File: src/rtl/led_pattern_ctrl.sv
// LED pattern sequencer: four selectable patterns stepped by a speed-scaled timer.
// Define LED_PATTERN_CTRL_DEBOUNCE_EN to insert a per-button debounce filter.
module led_pattern_ctrl #(
  parameter int FREQ            = 50_000_000,
  parameter int STEP_CYCLES     = 12_500_000,
  parameter int NO_LEDS         = 10,
  parameter int DEBOUNCE_CYCLES = 500_000
) (
  input  logic               clk_i,
  input  logic               rst_ni,
  input  logic               en_i,
  input  logic               mode_next_i,
  input  logic               speed_up_i,
  input  logic               speed_dn_i,
  output logic [NO_LEDS-1:0] led_array_o,
  output logic [1:0]         mode_o,
  output logic [1:0]         speed_o,
  output logic               tick_o
);

  typedef enum logic [1:0] {
    SNAKE_L = 2'd0,
    SNAKE_R = 2'd1,
    BOUNCE  = 2'd2,
    FILL    = 2'd3
  } mode_t;

  localparam int TMR_W    = $clog2(8 * STEP_CYCLES);
  localparam int BTN_MODE = 0;
  localparam int BTN_UP   = 1;
  localparam int BTN_DN   = 2;

  localparam logic [TMR_W-1:0] PM1_SPD0 = TMR_W'(8 * STEP_CYCLES - 1);
  localparam logic [TMR_W-1:0] PM1_SPD1 = TMR_W'(4 * STEP_CYCLES - 1);
  localparam logic [TMR_W-1:0] PM1_SPD2 = TMR_W'(2 * STEP_CYCLES - 1);
  localparam logic [TMR_W-1:0] PM1_SPD3 = TMR_W'(STEP_CYCLES - 1);

  if (NO_LEDS < 2 || STEP_CYCLES < 1 || FREQ < 1 || DEBOUNCE_CYCLES < 1) begin : g_param_chk
    $error("led_pattern_ctrl: illegal parameter value");
  end

  function automatic logic [TMR_W-1:0] period_m1(input logic [1:0] spd);
    logic [TMR_W-1:0] r;
    case (spd)
      2'd0:    r = PM1_SPD0;
      2'd1:    r = PM1_SPD1;
      2'd2:    r = PM1_SPD2;
      default: r = PM1_SPD3;
    endcase
    return r;
  endfunction

  function automatic logic [1:0] sat_speed(input logic [1:0] spd, input logic up);
    logic [1:0] r;
    if (up) r = (spd == 2'd3) ? spd : spd + 2'd1;
    else    r = (spd == 2'd0) ? spd : spd - 2'd1;
    return r;
  endfunction

  function automatic mode_t next_mode(input mode_t m);
    mode_t r;
    case (m)
      SNAKE_L: r = SNAKE_R;
      SNAKE_R: r = BOUNCE;
      BOUNCE:  r = FILL;
      default: r = SNAKE_L;
    endcase
    return r;
  endfunction

  function automatic logic [NO_LEDS-1:0] start_pattern(input mode_t m);
    logic [NO_LEDS-1:0] r;
    case (m)
      SNAKE_R: r = {1'b1, {(NO_LEDS-1){1'b0}}};
      FILL:    r = '0;
      default: r = NO_LEDS'(1);
    endcase
    return r;
  endfunction

  function automatic logic [NO_LEDS-1:0] step_pattern(input mode_t m,
                                                      input logic [NO_LEDS-1:0] l,
                                                      input logic up);
    logic [NO_LEDS-1:0] r;
    case (m)
      SNAKE_L: r = {l[NO_LEDS-2:0], l[NO_LEDS-1]};
      SNAKE_R: r = {l[0], l[NO_LEDS-1:1]};
      BOUNCE:  r = up ? {l[NO_LEDS-2:0], 1'b0} : {1'b0, l[NO_LEDS-1:1]};
      default: r = (&l) ? '0 : {l[NO_LEDS-2:0], 1'b1};
    endcase
    return r;
  endfunction

  logic [2:0] btn_raw;
  logic [2:0] sync_p0, sync_p1;
  logic [2:0] lvl_p1;
  logic [2:0] prev_p2, evt_p2;

  assign btn_raw = {speed_dn_i, speed_up_i, mode_next_i};

  // stage p0/p1: two-flop synchronizer for the asynchronous buttons
  always_ff @(posedge clk_i or negedge rst_ni) begin
    if (!rst_ni) begin
      sync_p0 <= '0;
      sync_p1 <= '0;
    end else begin
      sync_p0 <= btn_raw;
      sync_p1 <= sync_p0;
    end
  end

`ifdef LED_PATTERN_CTRL_DEBOUNCE_EN
  localparam int DBC_W = $clog2(DEBOUNCE_CYCLES + 1);

  for (genvar b = 0; b < 3; b++) begin : g_dbc
    logic [DBC_W-1:0] cnt;
    logic             filt;

    // Any return to the filtered level restarts the stability count.
    always_ff @(posedge clk_i or negedge rst_ni) begin
      if (!rst_ni) begin
        cnt  <= '0;
        filt <= 1'b0;
      end else if (sync_p1[b] == filt) begin
        cnt <= '0;
      end else if (cnt == DBC_W'(DEBOUNCE_CYCLES - 1)) begin
        cnt  <= '0;
        filt <= sync_p1[b];
      end else begin
        cnt <= cnt + DBC_W'(1);
      end
    end

    assign lvl_p1[b] = filt;
  end
`else
  assign lvl_p1 = sync_p1;
`endif

  // stage p2: registered rising-edge events
  always_ff @(posedge clk_i or negedge rst_ni) begin
    if (!rst_ni) begin
      prev_p2 <= '0;
      evt_p2  <= '0;
    end else begin
      prev_p2 <= lvl_p1;
      evt_p2  <= lvl_p1 & ~prev_p2;
    end
  end

  mode_t              mode_q, mode_d;
  logic [NO_LEDS-1:0] led_q, led_d;
  logic               dir_up_q, dir_up_d;
  logic [TMR_W-1:0]   timer_q, timer_d;
  logic [1:0]         speed_q, speed_d;
  logic               tick_q, tick_d;
  logic               spd_up, spd_dn;

  // Opposing speed events in one cycle cancel each other.
  assign spd_up = evt_p2[BTN_UP] & ~evt_p2[BTN_DN];
  assign spd_dn = evt_p2[BTN_DN] & ~evt_p2[BTN_UP];

  // stage p3: mode FSM, speed, step timer and pattern register
  always_ff @(posedge clk_i or negedge rst_ni) begin
    if (!rst_ni) begin
      mode_q   <= SNAKE_L;
      led_q    <= NO_LEDS'(1);
      dir_up_q <= 1'b1;
      timer_q  <= '0;
      speed_q  <= 2'd1;
      tick_q   <= 1'b0;
    end else begin
      mode_q   <= mode_d;
      led_q    <= led_d;
      dir_up_q <= dir_up_d;
      timer_q  <= timer_d;
      speed_q  <= speed_d;
      tick_q   <= tick_d;
    end
  end

  always_comb begin
    mode_d   = mode_q;
    led_d    = led_q;
    dir_up_d = dir_up_q;
    timer_d  = timer_q;
    speed_d  = speed_q;
    tick_d   = 1'b0;

    if (spd_up || spd_dn) begin
      speed_d = sat_speed(speed_q, spd_up);
    end

    // A mode reload wins over a timer expiry in the same cycle: no step, no tick.
    if (evt_p2[BTN_MODE]) begin
      mode_d   = next_mode(mode_q);
      led_d    = start_pattern(mode_d);
      dir_up_d = 1'b1;
      timer_d  = '0;
    end else if (speed_d != speed_q) begin
      timer_d = '0;
    end else if (en_i) begin
      if (timer_q == period_m1(speed_q)) begin
        timer_d = '0;
        tick_d  = 1'b1;
        led_d   = step_pattern(mode_q, led_q, dir_up_q);
        if (mode_q == BOUNCE) begin
          if (led_d[NO_LEDS-1])  dir_up_d = 1'b0;
          else if (led_d[0])     dir_up_d = 1'b1;
        end
      end else begin
        timer_d = timer_q + TMR_W'(1);
      end
    end
  end

  assign led_array_o = led_q;
  assign mode_o      = mode_q;
  assign speed_o     = speed_q;
  assign tick_o      = tick_q;

endmodule

File: config.mk
export PLATFORM = ihp-sg13g2
export DESIGN_NAME = led_pattern_ctrl
export DESIGN_NICKNAME = d
export VERILOG_FILES = /design/src/rtl/led_pattern_ctrl.sv
export SDC_FILE = /design/constraint.sdc
export NUM_CORES = 1
export LEC_CHECK = 0
export BUFFER_PORTS_ARGS = -buffer_cell sg13g2_buf_2
export CAP_MARGIN = 20
export CORE_ASPECT_RATIO = 1.1
export CORE_UTILIZATION = 61
export CTS_BUF_LIST = sg13g2_buf_4
export CTS_CLUSTER_SIZE = 5
export DETAILED_ROUTE_END_ITERATION = 10
export GPL_TIMING_DRIVEN = 0
export PLACE_DENSITY_LB_ADDON = 0.05
export SLEW_MARGIN = 10
export SYNTH_ARGS = -nofsm -noshare
export SYNTH_HDL_FRONTEND = slang
export SYNTH_SLANG_ARGS = --single-unit
File: constraint.sdc
create_clock -name clk_i -period 1.8 [get_ports clk_i]
set_input_delay 0.18 -clock clk_i [delete_from_list [all_inputs] [get_ports clk_i]]
set_output_delay 0.18 -clock clk_i [all_outputs]
set_load 0.03 [all_outputs]
After elaboration in Yosys (flattened, before gate mapping)
Index checks and enable logic that the tools add are counted.
{ "totals": {"reg_bits": 55, "input_bits": 6, "output_inout_bits": 15, "wordCells": 77} }
{ "op_classes": {"addsub": 3, "eq_ne": 10, "mux": 37, "n_bitwise": 6, "reduce_logical": 11} }
{ "op_table": {"columns": ["op", "n"], "rows": [
  ["$mux W27", 7],
  ["$mux W10", 10],
  ["$pmux W27 S3", 1],
  ["$pmux W10 S3", 1],
  ["$add A27 B1 Y27 const B", 1],
  ["$eq A27 B27 Y1", 1],
  ["$pmux W10 S2", 1],
  ["$mux W1", 11],
  ["$mux W2", 5],
  ["$reduce_and A10 Y1", 1],
  ["$eq A2 B2 Y1 const B", 4],
  ["$eq A2 B1 Y1 const B", 3],
  ["$pmux W2 S3", 1],
  ["$reduce_bool A2 Y1", 3],
  ["$reduce_bool A3 Y1", 2],
  ["$reduce_and A5 Y1", 1],
  ["$logic_not A2 Y1", 2],
  ["$and A3 B3 Y3", 1],
  ["$not A3 Y3", 1],
  ["$reduce_and A3 Y1", 1],
  ["$add A2 B1 Y2 const B", 1],
  ["$and A1 B1 Y1", 2],
  ["$ne A2 B2 Y1", 1],
  ["$ne A2 B2 Y1 const B", 1],
  ["3 further kinds", 4]
]} }

Depth between registers and ports, before layout
Gate-level depths: netlist (run 1).
{ "logic_depth": {"depth_word": 19, "ltp_mapped": 9, "depth_no_buf": 7} }

Least setup slack after synthesis (run 1)
Ideal clock, no wire load.
{ "synth_timing": {"path_type": "flip-flop to flip-flop", "from": "register speed_q[1] (netlist: speed_o[1])", "to": "register timer_q[25]", "setup_ns": 0.124, "t_arrival_ns": 1.339, "required_ns": 1.676, "slack_ns": 0.338, "stages_incl_launch_ff": 9, "path_buffers": 1, "synth_period_minus_slack_ns": 1.462, "cell_sequence": "dfrbpq_1 buf_8 nand2b_2 a221oi_1 nand2_2 nand3_1 or3_1 a21o_1 o21ai_1"} }
{ "synth_between": {"elab_chain_len": 10, "word_cells_on_any_way": 21, "cone_classes": "2 x add/sub; 5 x eq/ne; 12 x mux; 2 x reduce/logical"} }
{ "synth_lines": {"columns": ["item", "line_no", "source"], "rows": [
  ["start, declared", "155", "logic [1:0] speed_q, speed_d;"],
  ["start signal, assigned", "177", "speed_q <= speed_d;"],
  ["$eq A2 B2 Y1, or another cell as far along", "44", "case (spd)"],
  ["$pmux W27 S3", "44", null],
  ["$mux W27", "202", "end else if (en_i) begin"],
  ["$mux W27", "200", "end else if (speed_d != speed_q) begin"],
  ["$mux W27", "195", "if (evt_p2[BTN_MODE]) begin"],
  ["$eq A27 B27 Y1", "203", "if (timer_q == period_m1(speed_q)) begin"],
  ["$mux W27", "203", null],
  ["$mux W27", "202", null],
  ["$mux W27", "200", null],
  ["$mux W27", "195", null],
  ["end signal, assigned", "176", "timer_q <= timer_d;"],
  ["end, declared", "154", "logic [TMR_W-1:0] timer_q, timer_d;"]
]} }
Several ways; a longest one is shown, not always the timed one. The select of a mux whose other input is x is not followed.
A chain may end at the register's enable or synchronous reset.

Worst setup path in the final report (run 1)
{ "layout_timing": {"from": "register timer_q[7]", "to": "register timer_q[25]"} }
{ "layout_between": {"elab_chain_len": 5, "word_cells_on_any_way": 6, "cone_classes": "1 x add/sub; 1 x eq/ne; 4 x mux"} }
{ "layout_lines": {"columns": ["item", "line_no"], "rows": [
  ["$add A27 B1 Y27 or $eq A27 B27 Y1 (tied branches)", "212, 203"],
  ["$mux W27 *", "203"],
  ["$mux W27 *", "202"],
  ["$mux W27 *", "200"],
  ["$mux W27 *", "195"]
]} }
Every way passes the cells marked *; elsewhere a longest branch is shown, timed or not. The select of a mux whose other input is x is not followed.

==> results of run 1 <==
cells in the mapped netlist, types with 2 or more instances:
cell | instances | share of area
inv_1 | 15 | 0.015
or2_1 | 4 | 0.0068
nor2_1 | 44 | 0.060
dfrbpq_1 | 55 | 0.51
xnor2_1 | 14 | 0.038
a22oi_1 | 15 | 0.031
nand2b_2 | 2 | 0.0055
xor2_1 | 10 | 0.027
a21o_1 | 16 | 0.038
nand4_1 | 12 | 0.025
and3_1 | 3 | 0.0072
nand2b_1 | 5 | 0.0085
and4_1 | 2 | 0.0055
and2_1 | 6 | 0.010
nand2_2 | 2 | 0.0041
a221oi_1 | 5 | 0.014
nand3_1 | 18 | 0.031
buf_2 | 4 | 0.0068
nand2_1 | 20 | 0.027
nor3_1 | 10 | 0.017
or3_1 | 2 | 0.0048
nor2b_1 | 19 | 0.032
o21ai_1 | 17 | 0.029
a21oi_1 | 11 | 0.019
buf_1 | 5 | 0.0068
kinds of logic (layout without fill, tap and decap cells):
logic type / count (synthesis) / count (layout) / share of synthesized area
AND/OR/NAND/NOR: 153 / 153 / 0.256
AO/OA/AOI/OAI: 65 / 65 / 0.133
flip-flops: 55 / 55 / 0.507
buffers and inverters: 26 / 80 / 0.0348
XOR/XNOR: 24 / 24 / 0.0656
multiplexers: 1 / 1 / 0.00342
metrics by stage:
| step | power, W | std cells |
|---|---|---|
| 5_1_grt | 0.00291 | 378 |
| 3_3_place_gp | 0.00233 | 344 |
| 6_report | 0.00280 | 378 |
| 3_5_place_dp | 0.00237 | 366 |
| 4_1_cts | 0.00280 | 376 |
| 2_1_floorplan | 0.00219 | 324 |
flip-flops by register name, indices dropped and copies added (netlist names):
| register | cells |
|---|---|
| timer_q | 27 |
| led_array_o | 10 |
| evt_p2 | 3 |
| lvl_p1 | 3 |
| prev_p2 | 3 |
| sync_p0 | 3 |
| mode_o | 2 |
| speed_o | 2 |
| dir_up_q | 1 |
| tick_o | 1 |
layout make-up:
cell class / count / area [um2]
plain buffers: 10 / 96.2
inverters: 16 / 88.9
flip-flops and latches: 55 / 2690
repair buffers: 44 / 379
clock inverters: 1 / 5.44
clock buffers: 9 / 131
fillers: 397 / 2500
multi-input cells: 243 / 2450
metal layers:
metal,track usage,wire [um]
Metal2,0.198,4750
Metal3,0.123,3900
Metal4,0.00145,196
Metal5,0,5
worst max-delay path by stage:
stage | startpoint | end | slack, ps | depth (start not counted)
after floorplan | speed_o[1]$_DFF_PN0_ | timer_q[25]$_DFFE_PN0P_ | 340 | 8
after global placement | speed_o[1]$_DFF_PN0_ | timer_q[25]$_DFFE_PN0P_ | 150 | 8
after detailed placement | en_i | timer_q[20]$_DFFE_PN0P_ | -90 | 11
after CTS | speed_o[0]$_DFF_PN1_ | timer_q[20]$_DFFE_PN0P_ | 30 | 12
after global routing | speed_o[0]$_DFF_PN1_ | led_array_o[9]$_DFFE_PN0P_ | 20 | 12
final | timer_q[7]$_DFFE_PN0P_ | timer_q[25]$_DFFE_PN0P_ | 130 | 7
power by group:
| part | internal (W) | total (W) | switching [W] |
|---|---|---|---|
| Sequential | 0.00177 | 0.00183 | 0.0000606 |
| Clock | 0.000186 | 0.000433 | 0.000247 |
| Combinational | 0.000214 | 0.000537 | 0.000323 |
| Total | 0.00217 | 0.00280 | 0.000631 |
cells in the final DEF (no fill, tap or decap), types with 2 or more instances in the layout:
cell type,count
dfrbpq_1,55
nor2_1,44
buf_2,28
buf_1,23
nand2_1,20
nor2b_1,19
nand3_1,18
o21ai_1,17
inv_1,16
a21o_1,16
a22oi_1,15
xnor2_1,14
nand4_1,12
a21oi_1,11
xor2_1,10
buf_4,10
nor3_1,8
and2_1,6
a221oi_1,5
nand2b_1,5
or2_1,4
and3_1,3
nand2b_2,2
nor3_2,2
nand2_2,2
and4_1,2
or3_1,2
worst register-to-register path, stage by stage (launching register included):
cell,delay (ps)
dfrbpq_1,250
nand3_1,180
nor4_2,260
and3_2,250
nand3_1,230
or3_1,200
a21o_1,120
o21ai_1,40
repair_timing:
| action | CTS | global route |
|---|---|---|
| hold buffers | 0 | 1 |
| pin swaps | 0 | 5 |
| endpoints found under the hold margin | 0 | 1 |
| setup buffers | 0 | 1 |
| resized for setup | 2 | 4 |
| setup endpoints to repair | 18 | 21 |
==> results.ini, run 1 <==
[outcome]
status = finished clean

[route]
wirelength_um = 8850
first_pass_iters = 4
drtAntennaViolNets = 0
wire_per_inst_um = 23.4
drt_iter0_drc = 221
drc_errors = 0
vias = 2392
via_per_inst = 6.33

[logic_synthesis]
post_synth.cell_area_avg_um2 = 16.4
yosysWarningCount = 1
syn-cell-area_um2 = 5310
yosys_register_bits = 55
synth-main-ff-cell = dfrbpq_1
ys_seq_area_frac = 0.507
syn-num-nets = 330
ys_types = 33
syn_inst = 324

[placed_design]
portBuffers = 20
hpwl_um = 6660
place_area_um2 = 5650
place.gp.congestion = 0.497
dp_slack_ps = -85.7

[setup_path]
regToRegSetupSlack_ps = 130
crit_chain = nand3_1, nor4_2, and3_2, nand3_1, or3_1, a21o_1, o21ai_1
r2r_cells = 7
crit_family = simple AND/OR/NAND/NOR gates
crit_required_ps = 1900
reg2reg_to = timer_q[25]$_DFFE_PN0P_
r2r-start = timer_q[7]$_DFFE_PN0P_
critPathLaunchType = register
crit_top_cell = nand3_1
slowest_delay_ps = 260
crit_fanout = 6
crit_type = reg -> reg
cp.arrival_ps = 1770
end_kind = register
path_buf_inv = 0
crit_path_top_delay_cell = nor4_2

[floorplanning]
die_w_um = 124
die_h_um = 133
io_pins = 21
taps = 0
dieArea_um2 = 16500
start_util = 0.637
row_count = 25
core_um2 = 8350

[sta]
setup_tns_ps = 0
finalSetupViolCount = 0
slew_viol_final = 0
max_slew_margin = 0.898
timing.hold.ws_ps = 28.5
worst_slack_ps = 129
drv_fanout = 0
fin_worst_skew_ps = 5.16
period_minus_slack_ps = 1670
period_share = 0.929
rsz0062_at_grt = false
worstMarginPinSlew_ps = 256
finalHoldViolations = 0
max_freq_mhz = 598

[finish]
final_util = 0.700
area_growth_pct = 9.97
stdcell_area_um2 = 5840
drive_gt1_frac = 0.130
fin_nets = 385
antenna_cells = 0

[power_and_ir_drop]
max-vdd-ir-drop_v = 0.00304
p_per_area_nw_per_um2 = 479
p_leak_nw = 182

[clocking]
worstSkewPairLatency_ps = 240
clkTransAtPathRegs_ps = 50
htreeDepth = 3
cts_sinks = 55
clock_path_buffers = 2
cts-buffers-inserted = 9
cts_root_buf = buf_4
cts_tree = built

[hold_path]
hp-start = mode_next_i
hp-class = in -> reg
holdPathStages = 1
holdPathEnd = sync_p0[0]$_DFF_PN0_

[global_routing]
grt_max_degree = 9
grt_pass1_vias = 2477
grt_first_pass_wirelength_um = 14900
grt_overflow = 0
antenna_found_initial = 0
grtUsageTotal = 0.0781

[job]
drv_cap = 0

(Power assumes the default switching activity.)
==> run 2: changes to the inputs <==
- CORE_UTILIZATION: 61 -> 55
- clock period: 1.8 -> 1.5 ns (I/O delays scaled with it)
==> run 2 against run 1 <==
Against the previous run: wire length is 11% higher; combinational power is 50% higher; clock-buffer cell count stayed put; sequential power is 20% higher; via count is 11% higher; worst setup slack worse by 72 ps; die area is 7.9% higher; power is 27% higher; sequential share of layout area is 3.9 points lower; first-iteration DRC count is 5.4% lower; sequential cell count stayed put; cell count is 12% higher; largest cell class unchanged; largest power group unchanged.
==> results.ini, run 2 (synthesis results as in run 1) <==
[global_routing]
grt_max_degree = 9  ; unchanged
antenna_found_initial = 0  ; unchanged
grt_pass1_vias = 2503  ; +1.0%
grt_first_pass_wirelength_um = 15500  ; +4.1%
grt_overflow = 0  ; unchanged
grtUsageTotal = 0.0769  ; -0.00122

[placed_design]
place.gp.congestion = 0.454  ; -8.5%
portBuffers = 20  ; unchanged
dp.cells = 366  ; unchanged
hpwl_um = 6890  ; +3.3%

[floorplanning]
die_w_um = 129  ; +3.8%
core_um2 = 9150  ; +9.7%
dieArea_um2 = 17800  ; +7.9%
taps = 0  ; unchanged
row_count = 26  ; +4.0%
die_h_um = 138  ; +3.9%
io_pins = 21  ; unchanged
start_util = 0.580  ; -0.0560

[route]
first_pass_iters = 4  ; unchanged
vias = 2657  ; +11%
drt_iter0_drc = 209  ; -5.4%
wire_per_inst_um = 23.3  ; -0.62%
wirelength_um = 9870  ; +11%
drc_errors = 0  ; unchanged
drtAntennaViolNets = 0  ; unchanged
via_per_inst = 6.27  ; -0.97%

[sta]
max_slew_margin = 0.891  ; -0.00669
finalHoldViolations = 0  ; unchanged
max_freq_mhz = 693  ; +16%
period_share = 0.962  ; +0.0335
timing.hold.ws_ps = 140  ; +112 ps
period_minus_slack_ps = 1440  ; -228 ps
fin_worst_skew_ps = 8.28  ; +3.13 ps
rsz0062_at_grt = true
finalSetupViolCount = 0  ; unchanged
drv_fanout = 0  ; unchanged
slew_viol_final = 0  ; unchanged
worstMarginPinSlew_ps = 272  ; +16.8 ps

[job]
drv_cap = 0  ; unchanged

[setup_path]
crit_required_ps = 1620  ; -280 ps
crit_fanout = 8  ; +2
cp.arrival_ps = 1560  ; -210 ps
regToRegSetupSlack_ps = 60  ; -70 ps
end_kind = register
critPathLaunchType = register
crit_type = reg -> reg

[power_and_ir_drop]
p_seq_frac = 0.622  ; -0.031
intPower_w = 0.00272  ; +26%
p_sw_frac = 0.231  ; +0.00598
p_per_area_nw_per_um2 = 553  ; +16%
max-vdd-ir-drop_v = 0.00452  ; +49%
switchingPower_w = 0.000820  ; +30%
clock_power_share = 0.150  ; -0.005
power.total_w = 0.00354  ; +27%
p_leak_nw = 207  ; +14%
pwr-share-comb = 0.228  ; +0.036

[clocking]
cts_root_buf = buf_4
cts-buffers-inserted = 9  ; unchanged
worstSkewPairLatency_ps = 240  ; about the same
htreeDepth = 3  ; unchanged
clkTransAtPathRegs_ps = 50  ; about the same
clock_path_buffers = 2  ; unchanged
cts_tree = built
cts_sinks = 55  ; unchanged

[hold_path]
hp-class = in -> reg

[finish]
fin_cells = 424  ; +12%
area_growth_pct = 20.6
fill_cells = 440  ; +11%
final_cell_mix = 62 x buf_1, 50 x dfrbpq_1, 43 x nor2_1
largest-register = timer_q
antenna_cells = 0  ; unchanged
fin_nets = 431  ; +12%
largest_reg_flops = 27  ; unchanged
final_common_cell = buf_1
drive_gt1_frac = 0.156  ; +0.0260

[outcome]
status = finished clean

-- run 2: critical path, cell delays in order, from the launching register on --
cell,delay (ps)
dfrbpq_2,250
buf_1,100
nand2b_2,90
a221oi_1,190
buf_2,150
buf_1,100
a21oi_2,100
nor2b_1,110
and3_1,100
xnor2_1,90
nor2_1,50
-- run 2: worst paths after layout --
| kind | startpoint | to | depth (start not counted) |
|---|---|---|---|
| setup / recovery | speed_o[1]$_DFF_PN0_ | timer_q[10]$_DFFE_PN0P_ | 10 |
| hold / removal | en_i | timer_q[0]$_DFFE_PN0P_ | 3 |
| setup reg to reg | speed_o[1]$_DFF_PN0_ | timer_q[10]$_DFFE_PN0P_ | 10 |
| hold reg to reg | sync_p0[1]$_DFF_PN0_ | lvl_p1[1]$_DFF_PN0_ | 0 |
| max in group asynchronous | rst_ni | led_array_o[6]$_DFFE_PN0P_ | 4 |
| min in group asynchronous | rst_ni | speed_o[0]$_DFF_PN1_ | 3 |
-- run 2: power groups by stage --
| stage | logic [W] | clock network, W | registers [W] |
|---|---|---|---|
| after floorplan | 0.000382 | 0 | 0.00225 |
| after global placement | 0.000566 | 0 | 0.00223 |
| after detailed placement | 0.000631 | 0 | 0.00222 |
| after CTS | 0.000681 | 0.000550 | 0.00219 |
| after global routing | 0.000879 | 0.000604 | 0.00221 |
| final | 0.000807 | 0.000531 | 0.00220 |
-- run 2: metrics by stage --
step	instance area [um2]	TNS [ps]	setup WS, ps	utilization
after global routing	6410	-226	-54.3	0.700
final	6410	0	56.9	0.700
after floorplan	5310	0	37.9	-
after detailed placement	5650	-7910	-361	0.618
after CTS	6010	0	1.94	0.657
after global placement	5490	-2540	-157	0.600
-- run 2: area by class of cell --
| class | count | area [um2] | share of cell area |
|---|---|---|---|
| sequential | 55 | 2700 | 0.422 |
| multi-input combinational | 243 | 2470 | 0.386 |
| timing repair buffer | 91 | 876 | 0.137 |
| clock buffer | 9 | 131 | 0.0204 |
| buffer | 9 | 116 | 0.0181 |
| inverter | 16 | 102 | 0.0159 |
| clock inverter | 1 | 5.44 | 0.000850 |
-- run 2: routing by layer --
metal   vias up  wire, um  global-route usage  share of wire
Metal1     1373         -                   -              -
Metal2     1187      5100               0.194           0.52
Metal3       97      4260               0.120           0.43
Metal4        0       507            0.000765          0.051
Metal5        -         0                   0              0
-- run 2: repair_timing --
action | CTS | global route
setup buffers | 13 | 35
gates resized for setup | 18 | 23
hold buffers | 3 | 0
endpoints found under the setup margin | 34 | 29
pin swaps | 13 | 22
hold endpoints to repair | 3 | 0
==> run 3: changes to the inputs <==
- PLACE_DENSITY: unset -> 0.79
- PLACE_DENSITY_LB_ADDON: 0.05 -> unset
==> run 3 against run 2 <==
Against the previous run: worst setup slack got worse by 8.4 ps; via count decreased by 4.5%; register-to-register slack about the same; combinational power decreased by 2%; clock-buffer cell count unchanged; clock skew decreased by 2.2 ps.
==> results.ini, run 3 (synthesis results as in run 1) <==
[sta]
worstMarginPinSlew_ps = 226  ; -46.1 ps
fin_worst_skew_ps = 6.10  ; -2.18 ps
finalHoldViolations = 0  ; unchanged
finalSetupViolCount = 0  ; unchanged
drv_fanout = 0  ; unchanged
slew_viol_final = 0  ; unchanged
timing.hold.ws_ps = 149  ; +8.70 ps
max_slew_margin = 0.910  ; +0.0184
period_share = 0.968  ; +0.00562
max_freq_mhz = 689  ; -0.58%
rsz0062_at_grt = true
period_minus_slack_ps = 1450  ; +8.44 ps

[floorplanning]
dieArea_um2 = 17800  ; unchanged
die_w_um = 129  ; unchanged
io_pins = 21  ; unchanged
core_um2 = 9150  ; unchanged
row_count = 26  ; unchanged
die_h_um = 138  ; unchanged
taps = 0  ; unchanged
start_util = 0.580  ; unchanged

[finish]
drive_gt1_frac = 0.184  ; +0.0286
fin_nets = 414  ; -3.9%
final_common_cell = dfrbpq_1
fill_cells = 442  ; +0.45%
largest_reg_flops = 27  ; unchanged
final_util = 0.687  ; -0.0127
final_cell_mix = 51 x dfrbpq_1, 43 x nor2_1, 42 x buf_1
area_growth_pct = 18.4
multi_input_area_um2 = 2500  ; +0.95%
largest-register = timer_q
regArea_um2 = 2700  ; about the same
antenna_cells = 0  ; unchanged

[setup_path]
crit_required_ps = 1620  ; about the same
r2r-start = speed_o[0]$_DFF_PN1_
crit_chain = buf_8, buf_16, inv_8, buf_16, nand4_1, buf_1, a221oi_1, nand3_1, or2_1, a221oi_1, nor2_1
slowest_delay_ps = 200  ; -50 ps
crit_fanout = 7  ; -1
crit_path_top_delay_cell = dfrbpq_2
cp.arrival_ps = 1570  ; about the same
crit_type = reg -> reg
path_buf_inv = 5  ; +2
crit_family = simple AND/OR/NAND/NOR gates
end_kind = register
critPathLaunch = speed_o[0]$_DFF_PN1_
critPathLaunchType = register

[global_routing]
grt_first_pass_wirelength_um = 15100  ; -2.1%
grt_max_degree = 9  ; unchanged
grt_overflow = 0  ; unchanged
grtUsageTotal = 0.0741  ; -0.00274
antenna_found_initial = 0  ; unchanged
grt_pass1_vias = 2517  ; +0.56%

[placed_design]
hpwl_um = 6670  ; -3.2%
place.gp.congestion = 0.499  ; +9.8%
portBuffers = 20  ; unchanged

[clocking]
cts_sinks = 55  ; unchanged
cts_root_buf = buf_4
htreeDepth = 3  ; unchanged
clock_path_buffers = 2  ; unchanged
cts_tree = built
worstSkewPairLatency_ps = 240  ; about the same
cts-buffers-inserted = 9  ; unchanged
clkTransAtPathRegs_ps = 50  ; about the same

[route]
wire_per_inst_um = 23.0  ; -1.2%
metal4_length_um = 331  ; -35%
drt_iter0_drc = 227  ; +8.6%
drc_errors = 0  ; unchanged
vias = 2538  ; -4.5%
wirelength_um = 9360  ; -5.2%
via_per_inst = 6.24  ; -0.49%
wl_metal3_um = 3960  ; -7.1%
wl_metal2_um = 5060  ; -0.69%
drtAntennaViolNets = 0  ; unchanged
first_pass_iters = 4  ; unchanged

[hold_path]
hp-class = in -> reg
hp-start = en_i

[power_and_ir_drop]
p_leak_nw = 214  ; +3.3%
max-vdd-ir-drop_v = 0.00487  ; +7.9%
p_per_area_nw_per_um2 = 558  ; +0.96%

[job]
drv_cap = 0  ; unchanged

[outcome]
status = finished clean

==> run 3: what timing repair did <==
action	4_1_cts	5_1_grt
setup endpoints to repair	34	33
setup buffers	12	18
resized for setup	17	32
hold endpoints to repair	3	0
pin swaps	10	15
hold buffers	3	0
==> run 3: area by class of cell <==
class | instances | share of cell area
Clock buffer | 9 | 0.0208
Clock inverter | 1 | 0.000865
Buffer | 9 | 0.0164
Inverter | 16 | 0.0170
Multi-Input combinational cell | 243 | 0.397
Sequential cell | 55 | 0.429
Timing Repair Buffer | 74 | 0.119
==> run 3: worst reg2reg max path, stage delays in order (launching register included) <==
cell	delay [ps]
dfrbpq_2	200
buf_8	80
buf_16	80
inv_8	30
buf_16	60
nand4_1	120
buf_1	100
a221oi_1	160
nand3_1	130
or2_1	180
a221oi_1	150
nor2_1	50
==> run 3: power by group <==
group | internal [W] | switching [W] | total (W)
logic | 0.000365 | 0.000426 | 0.000791
clock network | 0.000223 | 0.000289 | 0.000513
registers | 0.00212 | 0.0000846 | 0.00221
total | 0.00271 | 0.000800 | 0.00351
==> run 3: worst paths after layout <==
kind	endpoint	slack, ps	cells past startpoint
max reg2reg	timer_q[19]$_DFFE_PN0P_	50	11
min	timer_q[0]$_DFFE_PN0P_	150	3
min in group asynchronous	speed_o[1]$_DFF_PN0_	310	2
max in group asynchronous	timer_q[13]$_DFFE_PN0P_	900	3
min reg2reg	lvl_p1[1]$_DFF_PN0_	200	0
max	timer_q[19]$_DFFE_PN0P_	50	11
==> run 3: layer usage <==
layer,vias up,share of wire,track usage
Metal3,75,0.42,0.116
Metal2,1122,0.54,0.187
Metal1,1339,-,-
Metal4,2,0.035,0
Metal5,-,0.00043,0
==> run 3: per-stage QoR <==
| step | cells | TNS [ps] | worst slack [ps] | instance area [um2] | total power [W] |
|---|---|---|---|---|---|
| floorplan | 324 | 0 | 37.9 | 5310 | 0.00263 |
| global placement | 344 | -1780 | -114 | 5490 | 0.00279 |
| detailed placement | 365 | -7580 | -375 | 5650 | 0.00284 |
| CTS | 390 | 0 | 0.175 | 5990 | 0.00339 |
| global route | 407 | -429 | -48.0 | 6290 | 0.00366 |
| finish | 407 | 0 | 48.5 | 6290 | 0.00351 |
